**src/rtl/imem_loader_if.sv**
```systemverilog
// Host-side load bus and IMEM write port bundle for imem_loader.
// The checksum signal exists only when IMEM_LOADER_CHECKSUM_EN is defined.
interface imem_loader_if #(
  parameter int unsigned ADDR_W = 9,
  parameter int unsigned DATA_W = 32
);
  logic              start;
  logic [ADDR_W-1:0] base_addr;
  logic [ADDR_W:0]   word_count;
  logic              abort;
  logic              host_valid;
  logic [DATA_W-1:0] host_data;
  logic              host_ready;
  logic              write_to_imem;
  logic [ADDR_W-1:0] addr_imem_host;
  logic [DATA_W-1:0] imem_data;
  logic              cpu_hold;
  logic              busy;
  logic              done;
  logic              error;
`ifdef IMEM_LOADER_CHECKSUM_EN
  logic [DATA_W-1:0] checksum;

  modport slave (
    input  start, base_addr, word_count, abort, host_valid, host_data,
    output host_ready, write_to_imem, addr_imem_host, imem_data,
           cpu_hold, busy, done, error, checksum
  );
  modport master (
    output start, base_addr, word_count, abort, host_valid, host_data,
    input  host_ready, write_to_imem, addr_imem_host, imem_data,
           cpu_hold, busy, done, error, checksum
  );
`else
  modport slave (
    input  start, base_addr, word_count, abort, host_valid, host_data,
    output host_ready, write_to_imem, addr_imem_host, imem_data,
           cpu_hold, busy, done, error
  );
  modport master (
    output start, base_addr, word_count, abort, host_valid, host_data,
    input  host_ready, write_to_imem, addr_imem_host, imem_data,
           cpu_hold, busy, done, error
  );
`endif
endinterface

```
**src/rtl/imem_loader.sv**
```systemverilog
// Burst loader that streams host words into instruction memory while holding the CPU.
// Optional running checksum of accepted words is enabled by IMEM_LOADER_CHECKSUM_EN.
module imem_loader #(
  parameter int unsigned ADDR_W = 9,
  parameter int unsigned DATA_W = 32
) (
  input  logic         clk,
  input  logic         rst,
  imem_loader_if.slave bus
);
  localparam int unsigned      CNT_W     = ADDR_W + 1;
  localparam logic [CNT_W-1:0] MAX_WORDS = CNT_W'(2 ** ADDR_W);

  localparam logic [1:0] ST_IDLE = 2'd0;
  localparam logic [1:0] ST_LOAD = 2'd1;
  localparam logic [1:0] ST_DONE = 2'd2;

  logic [1:0]        state, state_nx;
  logic [ADDR_W-1:0] cur_addr, cur_addr_nx;
  logic [CNT_W-1:0]  remaining, remaining_nx;
  logic              wr_q, wr_nx;
  logic [ADDR_W-1:0] addr_q, addr_nx;
  logic [DATA_W-1:0] data_q, data_nx;
  logic              err_q, err_nx;
  logic              ready_q, busy_q, done_q, hold_q;
  logic              accept_c;
  logic              count_ok_c;
`ifdef IMEM_LOADER_CHECKSUM_EN
  logic [DATA_W-1:0] sum_q, sum_nx;
`endif

  // host_ready is a pure function of state, so accept never loops back through it
  assign accept_c   = (state == ST_LOAD) && bus.host_valid;
  assign count_ok_c = (bus.word_count != '0) && (bus.word_count <= MAX_WORDS);

  // Next-state and next-output logic
  always_comb begin
    state_nx     = state;
    cur_addr_nx  = cur_addr;
    remaining_nx = remaining;
    wr_nx        = 1'b0;
    addr_nx      = addr_q;
    data_nx      = data_q;
    err_nx       = 1'b0;
`ifdef IMEM_LOADER_CHECKSUM_EN
    sum_nx       = sum_q;
`endif
    case (state)
      ST_IDLE: begin
        if (bus.start) begin
          if (count_ok_c) begin
            state_nx     = ST_LOAD;
            cur_addr_nx  = bus.base_addr;
            remaining_nx = bus.word_count;
`ifdef IMEM_LOADER_CHECKSUM_EN
            sum_nx       = '0;
`endif
          end else begin
            err_nx = 1'b1;
          end
        end
      end
      ST_LOAD: begin
        if (accept_c) begin
          wr_nx        = 1'b1;
          addr_nx      = cur_addr;
          data_nx      = bus.host_data;
          cur_addr_nx  = cur_addr + ADDR_W'(1);
          remaining_nx = remaining - CNT_W'(1);
`ifdef IMEM_LOADER_CHECKSUM_EN
          sum_nx       = sum_q + bus.host_data;
`endif
        end
        // abort wins over completion: the last word is still written but done stays low
        if (bus.abort) begin
          state_nx = ST_IDLE;
        end else if (accept_c && (remaining == CNT_W'(1))) begin
          state_nx = ST_DONE;
        end
      end
      ST_DONE: state_nx = ST_IDLE;
      default: state_nx = ST_IDLE;
    endcase
  end

  // State and registered outputs
  always_ff @(posedge clk) begin
    if (rst) begin
      state     <= ST_IDLE;
      cur_addr  <= '0;
      remaining <= '0;
      wr_q      <= 1'b0;
      addr_q    <= '0;
      data_q    <= '0;
      err_q     <= 1'b0;
      ready_q   <= 1'b0;
      busy_q    <= 1'b0;
      done_q    <= 1'b0;
      hold_q    <= 1'b0;
`ifdef IMEM_LOADER_CHECKSUM_EN
      sum_q     <= '0;
`endif
    end else begin
      state     <= state_nx;
      cur_addr  <= cur_addr_nx;
      remaining <= remaining_nx;
      wr_q      <= wr_nx;
      addr_q    <= addr_nx;
      data_q    <= data_nx;
      err_q     <= err_nx;
      ready_q   <= (state_nx == ST_LOAD);
      busy_q    <= (state_nx != ST_IDLE);
      done_q    <= (state_nx == ST_DONE);
      hold_q    <= (state_nx != ST_IDLE) || wr_nx;
`ifdef IMEM_LOADER_CHECKSUM_EN
      sum_q     <= sum_nx;
`endif
    end
  end

  assign bus.host_ready     = ready_q;
  assign bus.write_to_imem  = wr_q;
  assign bus.addr_imem_host = addr_q;
  assign bus.imem_data      = data_q;
  assign bus.cpu_hold       = hold_q;
  assign bus.busy           = busy_q;
  assign bus.done           = done_q;
  assign bus.error          = err_q;
`ifdef IMEM_LOADER_CHECKSUM_EN
  assign bus.checksum       = sum_q;
`endif

endmodule

```
**src/flat_wrapper.sv**
```systemverilog
// flat-port wrapper written by rule: the top's interface ports become plain ports
module imem_loader_flat 
#(
  parameter int unsigned ADDR_W = 9,
  parameter int unsigned DATA_W = 32
)
  (clk, rst, bus_start, bus_base_addr, bus_word_count, bus_abort, bus_host_valid, bus_host_data, bus_host_ready, bus_write_to_imem, bus_addr_imem_host, bus_imem_data, bus_cpu_hold, bus_busy, bus_done, bus_error);
  imem_loader_if #(.ADDR_W(ADDR_W), .DATA_W(DATA_W)) bus_i ();
  input  logic clk;
  input  logic rst;
  input wire logic [$bits(bus_i.start)-1:0] bus_start;
  input wire logic [$bits(bus_i.base_addr)-1:0] bus_base_addr;
  input wire logic [$bits(bus_i.word_count)-1:0] bus_word_count;
  input wire logic [$bits(bus_i.abort)-1:0] bus_abort;
  input wire logic [$bits(bus_i.host_valid)-1:0] bus_host_valid;
  input wire logic [$bits(bus_i.host_data)-1:0] bus_host_data;
  output wire logic [$bits(bus_i.host_ready)-1:0] bus_host_ready;
  output wire logic [$bits(bus_i.write_to_imem)-1:0] bus_write_to_imem;
  output wire logic [$bits(bus_i.addr_imem_host)-1:0] bus_addr_imem_host;
  output wire logic [$bits(bus_i.imem_data)-1:0] bus_imem_data;
  output wire logic [$bits(bus_i.cpu_hold)-1:0] bus_cpu_hold;
  output wire logic [$bits(bus_i.busy)-1:0] bus_busy;
  output wire logic [$bits(bus_i.done)-1:0] bus_done;
  output wire logic [$bits(bus_i.error)-1:0] bus_error;
  assign bus_i.start = bus_start;
  assign bus_i.base_addr = bus_base_addr;
  assign bus_i.word_count = bus_word_count;
  assign bus_i.abort = bus_abort;
  assign bus_i.host_valid = bus_host_valid;
  assign bus_i.host_data = bus_host_data;
  assign bus_host_ready = bus_i.host_ready;
  assign bus_write_to_imem = bus_i.write_to_imem;
  assign bus_addr_imem_host = bus_i.addr_imem_host;
  assign bus_imem_data = bus_i.imem_data;
  assign bus_cpu_hold = bus_i.cpu_hold;
  assign bus_busy = bus_i.busy;
  assign bus_done = bus_i.done;
  assign bus_error = bus_i.error;
  imem_loader #(.ADDR_W(ADDR_W), .DATA_W(DATA_W)) u_core (.clk(clk), .rst(rst), .bus(bus_i));
endmodule
```
**config.mk**
```make
export PLATFORM = ihp-sg13g2
export DESIGN_NAME = imem_loader_flat
export DESIGN_NICKNAME = d
export VERILOG_FILES = /design/src/rtl/imem_loader_if.sv /design/src/rtl/imem_loader.sv /design/src/flat_wrapper.sv
export SDC_FILE = /design/constraint.sdc
export NUM_CORES = 1
export LEC_CHECK = 0
export ABC_AREA = 1
export CORE_MARGIN = 20
export CORE_UTILIZATION = 34
export DETAILED_ROUTE_END_ITERATION = 12
export DONT_BUFFER_PORTS = 1
export SYNTH_ARGS = -nofsm -noshare
export SYNTH_HDL_FRONTEND = slang
export SYNTH_SLANG_ARGS = --single-unit
```
**constraint.sdc**
```tcl
create_clock -name clk -period 1.3 [get_ports clk]
set_input_delay 0.26 -clock clk [delete_from_list [all_inputs] [get_ports clk]]
set_output_delay 0.26 -clock clk [all_outputs]
set_load 0.05 [all_outputs]
```
Word level (Yosys, flattened, before mapping) --
Cells that the tools add are included.
Storage, ports and cells: bits of input ports 56, register bits after elaboration 68, word-level logic and storage cells 50, output and inout port bits 47
Operators by class: equal/unequal tests 7, add/sub/neg operators 2, reductions and logical operators 11, multiplexer cells 16, bitwise operators 2, magnitude comparators 1
Operator list (number):
- two-way mux 10 bit | 3
- two-way mux 9 bit | 3
- one-hot mux 10 bit (2 select lines) | 1
- one-hot mux 9 bit (2 select lines) | 1
- == test 10 x 1 -> 1 bit (second input constant) | 1
- less-or-equal comparator 10 bit (second input constant) | 1
- nonzero test 10 bit | 1
- subtractor 10 x 1 -> 10 bit (second input constant) | 1
- adder 9 x 1 -> 9 bit (second input constant) | 1
- two-way mux 2 bit | 4
- == test 2 x 1 -> 1 bit (second input constant) | 2
- != test 2 x 1 -> 1 bit (second input constant) | 2
- one-hot mux 2 bit (2 select lines) | 1
- AND reduction 4 bit | 1
- nonzero test 2 bit | 2
- logical AND 1 bit | 3
- two-way mux 1 bit | 3
- OR reduction 3 bit | 1
- == test 2 bit (second input constant) | 1
- zero test 2 bit | 1
- != test 2 bit (second input constant) | 1
- NOT 1 bit | 2
- AND reduction 2 bit | 1
- logical OR 1 bit | 1

Logic depth before layout (Yosys ltp) --
Gate-level depths: netlist (run 1).
depth after elaboration 8, mapped depth 11, depth with buffers taken out 11

Least setup slack after synthesis (run 1) --
OpenSTA, ideal clock, no wires.
kind register to register, start reg u_core.bus.host_ready (netlist name), end reg u_core.ready_q, in the netlist u_core.bus.host_ready, arrival 986 ps, setup time 123 ps, buffers on the path 2, cell stages (with the launch flop) 9, data required time 1177 ps, period minus slack after synthesis 1109 ps, path slack 191 ps, cell sequence dfrbpq_1 -> inv_1 -> nor2_2 -> inv_1 -> buf_4 -> buf_1 -> o21ai_1 -> nand2_1 -> nor2b_1
RTL lines:
- to (signal assigned) | line imem_loader.sv:111 | ready_q <= (state_nx == ST_LOAD);
- to (decl) | line imem_loader.sv:25 | logic ready_q, busy_q, done_q, hold_q;

==> impl_results.md, run 1 <==
* Static Leak at about 650 nW
* Share of cells above drive strength 1 at 0.0750
* WL Metal4 at 280 µm
* Final Skew at 0.00335 ns
* Die area at approximately 30000 µm²
* Initial DRC count at 109
* Cell Count, Final, Fillers Out at just over 500
* Worst Hold Depth at 2
* Global-route wire length before repair at 18700 µm
* Unrepaired setup endpoints after global routing: no
* Tapcells at 0
* Sequential fraction of the synthesis area at 0.544
* Hold Vio Cnt, Final at 0
* Run status: finished, violations left
* Hold buffer count at CTS at 3
* Placed Cells at around 470
* Final #Nets at 551
* Vias in the first global route at between 2000 and 3000
* Sw Ratio at 0.195
* Area Growth Syn to Fin at 18.3%
* PwrDens at between 700 and 800 nW/µm²
* Synth Warn # at 1
* Critical path's slowest cell: dfrbpq_1
* Final min period at 1.15 ns
* Worst r2r src: u_core.bus.host_ready$_SDFF_PP0_
* Vias at between 2000 and 3000
* Metal3 routed WL at roughly 6400 µm
* CTS Root Cell: buf_4
* DP Wirelength at around 10000 µm
* Flops & latches, synth at between 60 and 70
* Setup crit start: u_core.bus.host_ready$_SDFF_PP0_
* Worst Hold Class: input pin to flop
* Core area at 17000 µm²
* Post-synthesis cell type count at 26
* CTS tree: done
* Period utilisation layout at 0.883
* Rows at 34
* Metal2 WL at around 6000 µm
* Post-Route Setup TNS at 0 ns
* Clock Latency Late Sink at approximately 0.33 ns
* Setup Fix Bufs, Post-CTS at 0
* Mean Syn Cell Area at ~15 µm²
* Slew headroom at 0.881
* RePlAce Congestion at about 0.51
* Comb pwr share at 0.067
* Total Routing Usage GR at 0.0588
* Worst Hold End: u_core.bus.imem_data[29]$_SDFFE_PP0P_
* Die Wd at between 150 and 200 µm
* Max Cap Violations at 0
* # resized after CTS at 0
* Max-fanout violation count at 1
* Ant diodes at 0
* Failing checks: fanout limit
* Worst EP arrival at ~1.4 ns
* Worst Reg-to-Reg Cells at 8
* Critical setup path kind: flop to flop
* Wire per inst at ~25 µm
* Critical path endpoint category: flop
* CP max FO at 8
* PortBufs at 0
* Drt first pass iters at 4
* CTS sink count at 66
* Clock group share of total power at 0.316
* # IOs at 103
* Initial antenna violation count at 1
* Via density at roughly 5.4
* Clock buffer depth at 2
* H-tree Lvls at 4
* Seq pwr share at 0.616
* Peak supply drop at 9870 µV
* Slew @ Worst Pin at approximately 0.3 ns
* GRT overflow at 0
* DIE HEIGHT at roughly 170 µm
* Final WL at 12700 µm
* Most used cell, CP: buf_1
* Total CTS buffers at 17
* Internal at 3.97 mW
* Synth Instances at 387
* Psw at about 0.96 mW
* CP peak stage delay at roughly 0.18 ns
* Fin. max-slew vios at 0
* Synth Cell Area at 5950 µm²
* Drt drc at 0
* Initial Util at 0.350
* Max Fclk at 872 MHz
* R2r setup slk at 0.15 ns
* Hold_sp: bus_host_data[29]
* Crit path cell chain: inv_1 -> nor2_2 -> nand2_1 -> buf_2 -> buf_1 -> buf_1 -> o21ai_1 -> a21oi_1
* Final setup fails at 0
* Largest net degree at the start of global routing at 17
* Final ANT Viol Nets at 0
* CP required at approximately 1.5 ns
* Clk slew on worst S/H paths at approximately 0.03 ns
* Startpoint class of the critical path: flop
* Worst r2r dst: u_core.bus.imem_data[5]$_SDFFE_PP0P_
## stage by stage
step	hold slack, ns	power [mW]	setup slack (ns)	util	cell area [µm²]
floorplan	0.266	3.31	0.191	-	6420
global placement	0.278	3.38	0.0767	0.384	6510
detailed placement	0.277	3.39	0.0441	0.384	6510
CTS	0.0495	4.98	0.125	0.414	7030
global route	0.0334	5.12	0.0170	0.415	7030
finish	0.0679	4.93	0.153	0.415	7030
## worst max path at each step
stage                                            to  slack, ns  cells after the start
2_1_floorplan      u_core.bus.host_ready$_SDFF_PP0_       0.19                      8
3_3_place_gp        u_core.cur_addr[2]$_SDFFE_PP0P_       0.08                      9
3_5_place_dp        u_core.cur_addr[2]$_SDFFE_PP0P_       0.04                      9
4_1_cts        u_core.bus.imem_data[5]$_SDFFE_PP0P_       0.12                      8
5_1_grt        u_core.bus.imem_data[5]$_SDFFE_PP0P_       0.02                      8
6_report       u_core.bus.imem_data[5]$_SDFFE_PP0P_       0.15                      8
## flip-flops by register name (all words and copies together) (netlist names)
name,cells
u_core.bus.write_to_imem,1
u_core.state,1
u_core.bus.error,1
u_core.bus.addr_imem_host,9
u_core.remaining,10
u_core.bus.cpu_hold,1
u_core.bus.host_ready,1
u_core.bus.imem_data,32
u_core.bus.busy,1
u_core.cur_addr,9
## synth_stat cells (all sizes together)
| cell type | instances | area share |
|---|---|---|
| a21oi | 54 | 0.082 |
| a22oi | 1 | 0.0018 |
| buf | 22 | 0.040 |
| dfrbpq | 66 | 0.54 |
| inv | 52 | 0.049 |
| nand2 | 46 | 0.057 |
| nand2b | 8 | 0.012 |
| nand3 | 17 | 0.026 |
| nand3b | 3 | 0.0064 |
| nand4 | 3 | 0.0055 |
| nor2 | 29 | 0.037 |
| nor2b | 16 | 0.025 |
| nor3 | 8 | 0.015 |
| nor4 | 2 | 0.0037 |
| o21ai | 55 | 0.084 |
| tiehi | 1 | 0.0012 |
| xnor2 | 3 | 0.0073 |
| xor2 | 1 | 0.0024 |
## metal layers
metal,track usage,vias to the layer above,share of wire
Metal1,-,1477,-
Metal2,0.134,1179,0.48
Metal3,0.103,58,0.50
Metal4,0.00109,0,0.022
Metal5,0,-,0
## placed cells by master (no fill, tap or decap), types with 6 or more instances in the layout
| cell type | n |
|---|---|
| dfrbpq_1 | 66 |
| tiehi | 66 |
| inv_1 | 64 |
| o21ai_1 | 55 |
| a21oi_1 | 54 |
| nand2_1 | 44 |
| buf_1 | 32 |
| nor2_1 | 26 |
| nand3_1 | 17 |
| buf_8 | 16 |
| nor2b_1 | 15 |
| buf_2 | 10 |
| nand2b_1 | 8 |
| nor3_1 | 6 |
## power by group through the flow
stage               Clock (mW)  Combinational, mW  Sequential [mW]
CTS                       1.61              0.328             3.04
global placement             0              0.314             3.06
global route              1.69              0.381             3.05
finish                    1.56              0.332             3.04
detailed placement           0              0.318             3.07
floorplan                    0              0.263             3.04
## final cells by class
cell class                      instances  area [µm²]
Sequential cell                        66        3230
Tie cell                               66         479
Fill cell                            1055        9930
Timing Repair Buffer                   46         386
Inverter                               52         290
Clock buffer                           17         392
Clock inverter                         14        76.2
Multi-Input combinational cell        246        2180
## critical path, delay by kind of cell (launching register included)
kind,cells,cell delay (ns)
simple gates,2,0.19
buf+inv,4,0.50
compound gates,2,0.17
flops,1,0.18
## kinds of logic (layout without fill, tap and decap cells)
kind of cell / Yosys count / after routing / share of synthesized area
simple gates: 132 / 132 / 0.188
compound gates: 110 / 110 / 0.168
buf+inv: 74 / 129 / 0.0891
flops: 66 / 66 / 0.544
xor+xnor: 4 / 4 / 0.00977
other cells: 1 / 66 / 0.00122
Power figures use the tool's default switching activity.
==> run 2: changes to the inputs <==
CORE_ASPECT_RATIO = 0.75   (was default)
==> run 2 against run 1 <==
  * The run still ends with fanout limit unresolved
  * Fmax down 1.2%
  * Final cell count down 1.2%
  * First-iteration DRC count down 11%
  * Sequential power about the same
  * Setup slack worse by 0.014 ns
  * Largest power group unchanged
==> impl_results.md, run 2 (same netlist as run 1, synthesis figures left out) <==
* Largest net degree at the start of global routing at 17 (unchanged)
* Hold Vio Cnt, Final at 0 (unchanged)
* Failing checks: fanout limit
* Global-route wire length before repair at 19600 µm (+4.7%)
* Die area at 29800 µm² (+0.37%)
* DIE HEIGHT at 155 µm (-10%)
* Initial antenna violation count at 0 (-1)
* Final setup fails at 0 (unchanged)
* Crit path cell chain: nand3_1 -> nor3_2 -> buf_1 -> nand2_1 -> nand2_1 -> nand3_1 -> nand3_1 -> nor2b_1
* Critical setup path kind: flop to flop
* CTS tree: done
* Rows at 29 (-15%)
* GRT overflow at 0 (unchanged)
* Run status: finished, violations left
* Startpoint class of the critical path: flop
* Critical path endpoint category: flop
* Final ANT Viol Nets at 0 (unchanged)
* PwrDens at 818 nW/µm² (+17%)
* Static Leak at 618 nW (-4.8%)
* CTS sink count at 66 (unchanged)
* Final WL at 12700 µm (+0.69%)
* Most used cell, CP: nand3_1
* Total Routing Usage GR at 0.0592 (+0.000377)
* RePlAce Congestion at 0.490 (-4.8%)
* Total CTS buffers at 17 (unchanged)
* Core area at 16700 µm² (-1.7%)
* Clock buffer depth at 2 (unchanged)
* CTS Root Cell: buf_8
* Max-fanout violation count at 1 (unchanged)
* Area of placed instances at 6510 µm² (unchanged)
* Clk slew on worst S/H paths at 0.03 ns (about the same)
* Critical path's slowest cell: dfrbpq_1
* Share of cells above drive strength 1 at 0.0758 (+0.000898)
* PortBufs at 0 (unchanged)
* CP peak stage delay at 0.23 ns (+0.05 ns)
* Initial DRC count at 97 (-11%)
* Max FFs per register at 32 (unchanged)
* Fin. max-slew vios at 0 (unchanged)
* Period utilisation layout at 0.894 (+0.0111)
* Slew headroom at 0.873 (-0.00714)
* Setup Fix Bufs, Post-CTS at 0 (unchanged)
* Vias at 2690 (-0.88%)
* Ant diodes at 0 (unchanged)
* DP Wirelength at 10400 µm (+2.2%)
* Peak supply drop at 12700 µV (+28%)
* Drt drc at 0 (unchanged)
* Most frequent cells in the layout: dfrbpq_1, tiehi, inv_1
* # IOs at 103 (unchanged)
* CP required at 1.46 ns (-0.05 ns)
* Unrepaired setup endpoints after global routing: yes
* Clock Latency Late Sink at 0.29 ns (-0.04 ns)
* Vias in the first global route at 2865 (+5.6%)
* Slew @ Worst Pin at 0.317 ns (+0.0179 ns)
* Final min period at 1.16 ns (+0.0145 ns)
* H-tree Lvls at 4 (unchanged)
* Final #Nets at 545 (-1.1%)
* Initial Util at 0.356 (+0.00599)
* Hold Slack at 0.0238 ns (-0.0441 ns)
* Via density at 5.37 (+0.30%)
* Worst Hold Class: input pin to flop
* Drt first pass iters at 4 (unchanged)
* Area Growth Syn to Fin at 23.5%
* Max Cap Violations at 0 (unchanged)
* Worst EP arrival at 1.32 ns (-0.04 ns)
* Tapcells at 0 (unchanged)
* Max Fclk at 861 MHz (-1.2%)
* Die Wd at 193 µm (+12%)
* Final Skew at 0.00891 ns (+0.00555 ns)
* CP max FO at 5 (-3)
* Final instance area at 7340 µm² (+4.4%)
* Wire per inst at 25.4 µm (+1.9%)
## run 2: path summary, 6_finish.rpt
path	start	endpoint	slack (ns)	depth (start not counted)
setup / recovery	u_core.cur_addr[0]$_SDFFE_PP0P_	u_core.cur_addr[6]$_SDFFE_PP0P_	0.14	8
hold / removal	rst	u_core.cur_addr[1]$_SDFFE_PP0P_	0.02	1
setup reg to reg	u_core.cur_addr[0]$_SDFFE_PP0P_	u_core.cur_addr[6]$_SDFFE_PP0P_	0.14	8
hold reg to reg	u_core.cur_addr[4]$_SDFFE_PP0P_	u_core.cur_addr[4]$_SDFFE_PP0P_	0.29	2
## run 2: metrics by stage
step	instances	total power, mW	util	setup WS (ns)	TNS (ns)
floorplan	452	3.31	-	0.191	0
global placement	470	3.38	0.390	0.0793	0
detailed placement	470	3.39	0.390	0.0310	0
CTS	501	6.06	0.440	0.0719	0
global route	501	6.21	0.440	-0.0152	-0.0282
finish	501	6.01	0.440	0.138	0
## run 2: layout make-up
class | instances | area, µm²
inverter | 52 | 290
multi-input combinational | 246 | 2180
clock buffer | 17 | 749
timing repair buffer | 40 | 332
clock inverter | 14 | 76.2
sequential | 66 | 3230
tie | 66 | 479
fill | 1030 | 9340
## run 2: timing repair
action,4_1_cts,5_1_grt
gates resized for setup,0,3
hold buffers,0,0
endpoints found under the setup margin,0,14
## run 2: metal layers
| layer | share of wire | wire length [µm] | up-vias | track usage |
|---|---|---|---|---|
| Metal3 | 0.43 | 5540 | 47 | 0.0923 |
| Metal2 | 0.54 | 6900 | 1183 | 0.149 |
| Metal1 | - | - | 1460 | - |
| Metal5 | 0 | 0 | - | 0 |
| Metal4 | 0.024 | 307 | 0 | 0.00165 |
## run 2: where the power goes
part / switching (mW) / total (mW) / internal [mW]
Clock: 0.762 / 2.63 / 1.87
Combinational: 0.209 / 0.334 / 0.125
Sequential: 0.151 / 3.04 / 2.89
## run 2: worst max-delay path: cells and delay by family, from the launching register on
kind / cells / cell delay, ns
buffers and inverters: 1 / 0.14
DFF: 1 / 0.23
and+or+nand+nor: 7 / 0.68
==> run 3: changes to the inputs <==
ABC_AREA = default   (was 1)
==> run 3 against run 2 <==
  * Largest cell class unchanged
  * Utilization shrank 0.44 points
  * Sequential power shrank 2%
  * Clock power about the same
  * Highest routed layer unchanged
  * Sequential cell count did not move
  * Critical path depth shrank 2
  * Routed wire length up 14%
  * Setup slack worse by 0.054 ns
  * Global-route usage increased by 0.36 points
  * Die area grew 5.9%
  * Count of clock-buffer cells in the layout did not move
  * Fmax is 4.5% lower
  * First-iteration DRC count is 97% higher
  * The run still ends with fanout limit unresolved
==> impl_results.md, run 3 <==
* Area Growth Syn to Fin at 21.9%
* Final Skew at 0.00298 ns (-0.00593 ns)
* Final #Nets at 566 (+3.9%)
* Worst Hold Class: input pin to flop
* Final instance area at 7810 µm² (+6.3%)
* PwrDens at 770 nW/µm² (-5.8%)
* Slew @ Worst Pin at 0.255 ns (-0.0627 ns)
* Post-Route Setup TNS at 0 ns (unchanged)
* Peak supply drop at 9650 µV (-24%)
* Max Fclk at 822 MHz (-4.5%)
* Final setup fails at 0 (unchanged)
* Area share of the largest cell type after synthesis at 0.505 (-0.0388)
* Final ANT Viol Nets at 0 (unchanged)
* Vias in the first global route at 3155 (+10%)
* Clk slew on worst S/H paths at 0.03 ns (about the same)
* DIE HEIGHT at 159 µm (+2.8%)
* CTS Root Cell: buf_8
* Initial Util at 0.358 (+0.00108)
* Clock buffer depth at 2 (unchanged)
* Mean Syn Cell Area at 15.8 µm² (+2.9%)
* Worst setup margin at 0.0839 ns (-0.0541 ns)
* Top FF cell, synth: dfrbpq_1
* Unrepaired setup endpoints after global routing: no
* Vias at 3051 (+13%)
* Share of cells above drive strength 1 at 0.0785 (+0.00270)
* Flops & latches, synth at 66 (unchanged)
* Startpoint class of the critical path: flop
* Critical setup path kind: flop to flop
* Placed Cells at 488 (+3.8%)
* CP peak stage delay at 0.19 ns (-0.04 ns)
* Synth Warn # at 1 (unchanged)
* Total Routing Usage GR at 0.0628 (+0.00361)
* Fin. max-slew vios at 0 (unchanged)
* # IOs at 103 (unchanged)
* Most used cell, CP: buf_1
* Initial DRC count at 191 (+97%)
* Slew headroom at 0.898 (+0.0250)
* Fill cells at 1090 (+5.8%)
* Area of placed instances at 6930 µm² (+6.6%)
* Wire per inst at 27.7 µm (+9.1%)
* DP Wirelength at 11300 µm (+8.4%)
* CP required at 1.48 ns (+0.02 ns)
* Clock Latency Late Sink at 0.29 ns (about the same)
* Crit path cell chain: nor2b_1 -> buf_1 -> buf_1 -> nand4_1 -> a221oi_1 -> a21o_1
* Dominant cell type by area after synthesis: dfrbpq_1
* Max FFs per register at 32 (unchanged)
* Most frequent cells in the layout: nand2_1, dfrbpq_1, tiehi
* Critical path endpoint category: flop
* Cell Count, Final, Fillers Out at 522 (+4.2%)
* Core area at 17900 µm² (+7.4%)
* Post-route core utilization at 0.436 (-0.00436)
* Bufs and invs on worst path at 2 (+1)
* Run status: finished, violations left
* Die area at 31500 µm² (+5.9%)
* Drt first pass iters at 4 (unchanged)
* Period utilisation layout at 0.935 (+0.0416)
* H-tree Lvls at 4 (unchanged)
* Ant diodes at 0 (unchanged)
* Crit path max-delay family: buffers and inverters
* Hold Vio Cnt, Final at 0 (unchanged)
* Static Leak at 670 nW (+8.4%)
* RePlAce Congestion at 0.562 (+15%)
* Via density at 5.84 (+8.9%)
* Drt drc at 0 (unchanged)
* Sequential fraction of the synthesis area at 0.505 (-0.0388)
* CP max FO at 8 (+3)
* Most common cell in the netlist: nand2_1
* Total CTS buffers at 17 (unchanged)
* Top post-synthesis cells by area: dfrbpq_1, nand2_1, a21oi_1, o21ai_1, a221oi_1
* Top cells by count, synth: nand2_1, dfrbpq_1, a21oi_1, o21ai_1, buf_1
* GRT overflow at 0 (unchanged)
* Worst EP arrival at 1.40 ns (+0.08 ns)
* PnR Total Power at 6.01 mW (+0.12%)
* Tapcells at 0 (unchanged)
* Post-synthesis cell type count at 37 (+42%)
* Die Wd at 198 µm (+3.0%)
* CTS tree: done
* Max-fanout violation count at 1 (unchanged)
* Failing checks: fanout limit
* Initial antenna violation count at 0 (unchanged)
* Most common cell after layout, fill and taps aside: nand2_1
* Largest net degree at the start of global routing at 73 (+56)
* Final WL at 14500 µm (+14%)
* Final min period at 1.22 ns (+0.0541 ns)
* PortBufs at 0 (unchanged)
* Worst slack at placement at 0.0370 ns (+0.00602 ns)
* Rows at 30 (+3.4%)
* Global-route wire length before repair at 22100 µm (+13%)
* Synth Cell Area at 6400 µm² (+7.7%)
* CTS sink count at 66 (unchanged)
* Synth Instances at 405 (+4.7%)
* Max Cap Violations at 0 (unchanged)
* Critical path's slowest cell: dfrbpq_1
* Hold Slack at 0.0248 ns (+0.00105 ns)
-- run 3: kinds of logic after synthesis --
logic type	count (synthesis)	share of synthesized area
xor gates and xnor gates	1	0.00227
AOI/OAI and AO/OA	110	0.175
other	1	0.00113
DFF	66	0.505
buffers and inverters	41	0.0669
muxes	3	0.00878
and+or+nand+nor	183	0.241
-- run 3: per-layer routing --
layer   vias to the layer above  global-route usage  wire length [µm]
Metal5                        -                   0                 0
Metal1                     1603                   -                 -
Metal2                     1406               0.146              7320
Metal4                        0                   0               166
Metal3                       42               0.109              7000
-- run 3: worst paths after layout --
kind / from / end / slack [ns] / cells past startpoint
max: u_core.bus.host_ready$_SDFF_PP0_ / u_core.cur_addr[8]$_SDFFE_PP0P_ / 0.08 / 6
max reg2reg: u_core.bus.host_ready$_SDFF_PP0_ / u_core.cur_addr[8]$_SDFFE_PP0P_ / 0.08 / 6
min reg2reg: u_core.remaining[9]$_SDFFE_PP0P_ / u_core.remaining[9]$_SDFFE_PP0P_ / 0.30 / 2
min: bus_abort / u_core.state[1]$_SDFF_PP0_ / 0.02 / 1
-- run 3: area by class of cell --
cell class                 count  area [µm²]  area share
clock inverter                14        76.2     0.00976
clock buffer                  17         749      0.0960
sequential                    66        3230       0.414
multi-input combinational    297        2740       0.351
inverter                       9        49.0     0.00628
tie                           66         479      0.0614
timing repair buffer          53         479      0.0614
-- run 3: what timing repair did --
item	4_1_cts	5_1_grt
setup buffers	0	3
hold buffers	0	0
endpoints found under the setup margin	0	12
gates resized for setup	0	5
-- run 3: power breakdown --
| part | internal, mW | total [mW] | switching [mW] |
|---|---|---|---|
| Sequential | 2.87 | 2.97 | 0.101 |
| Combinational | 0.157 | 0.393 | 0.236 |
| Clock | 1.87 | 2.65 | 0.778 |
| Total | 4.90 | 6.01 | 1.12 |
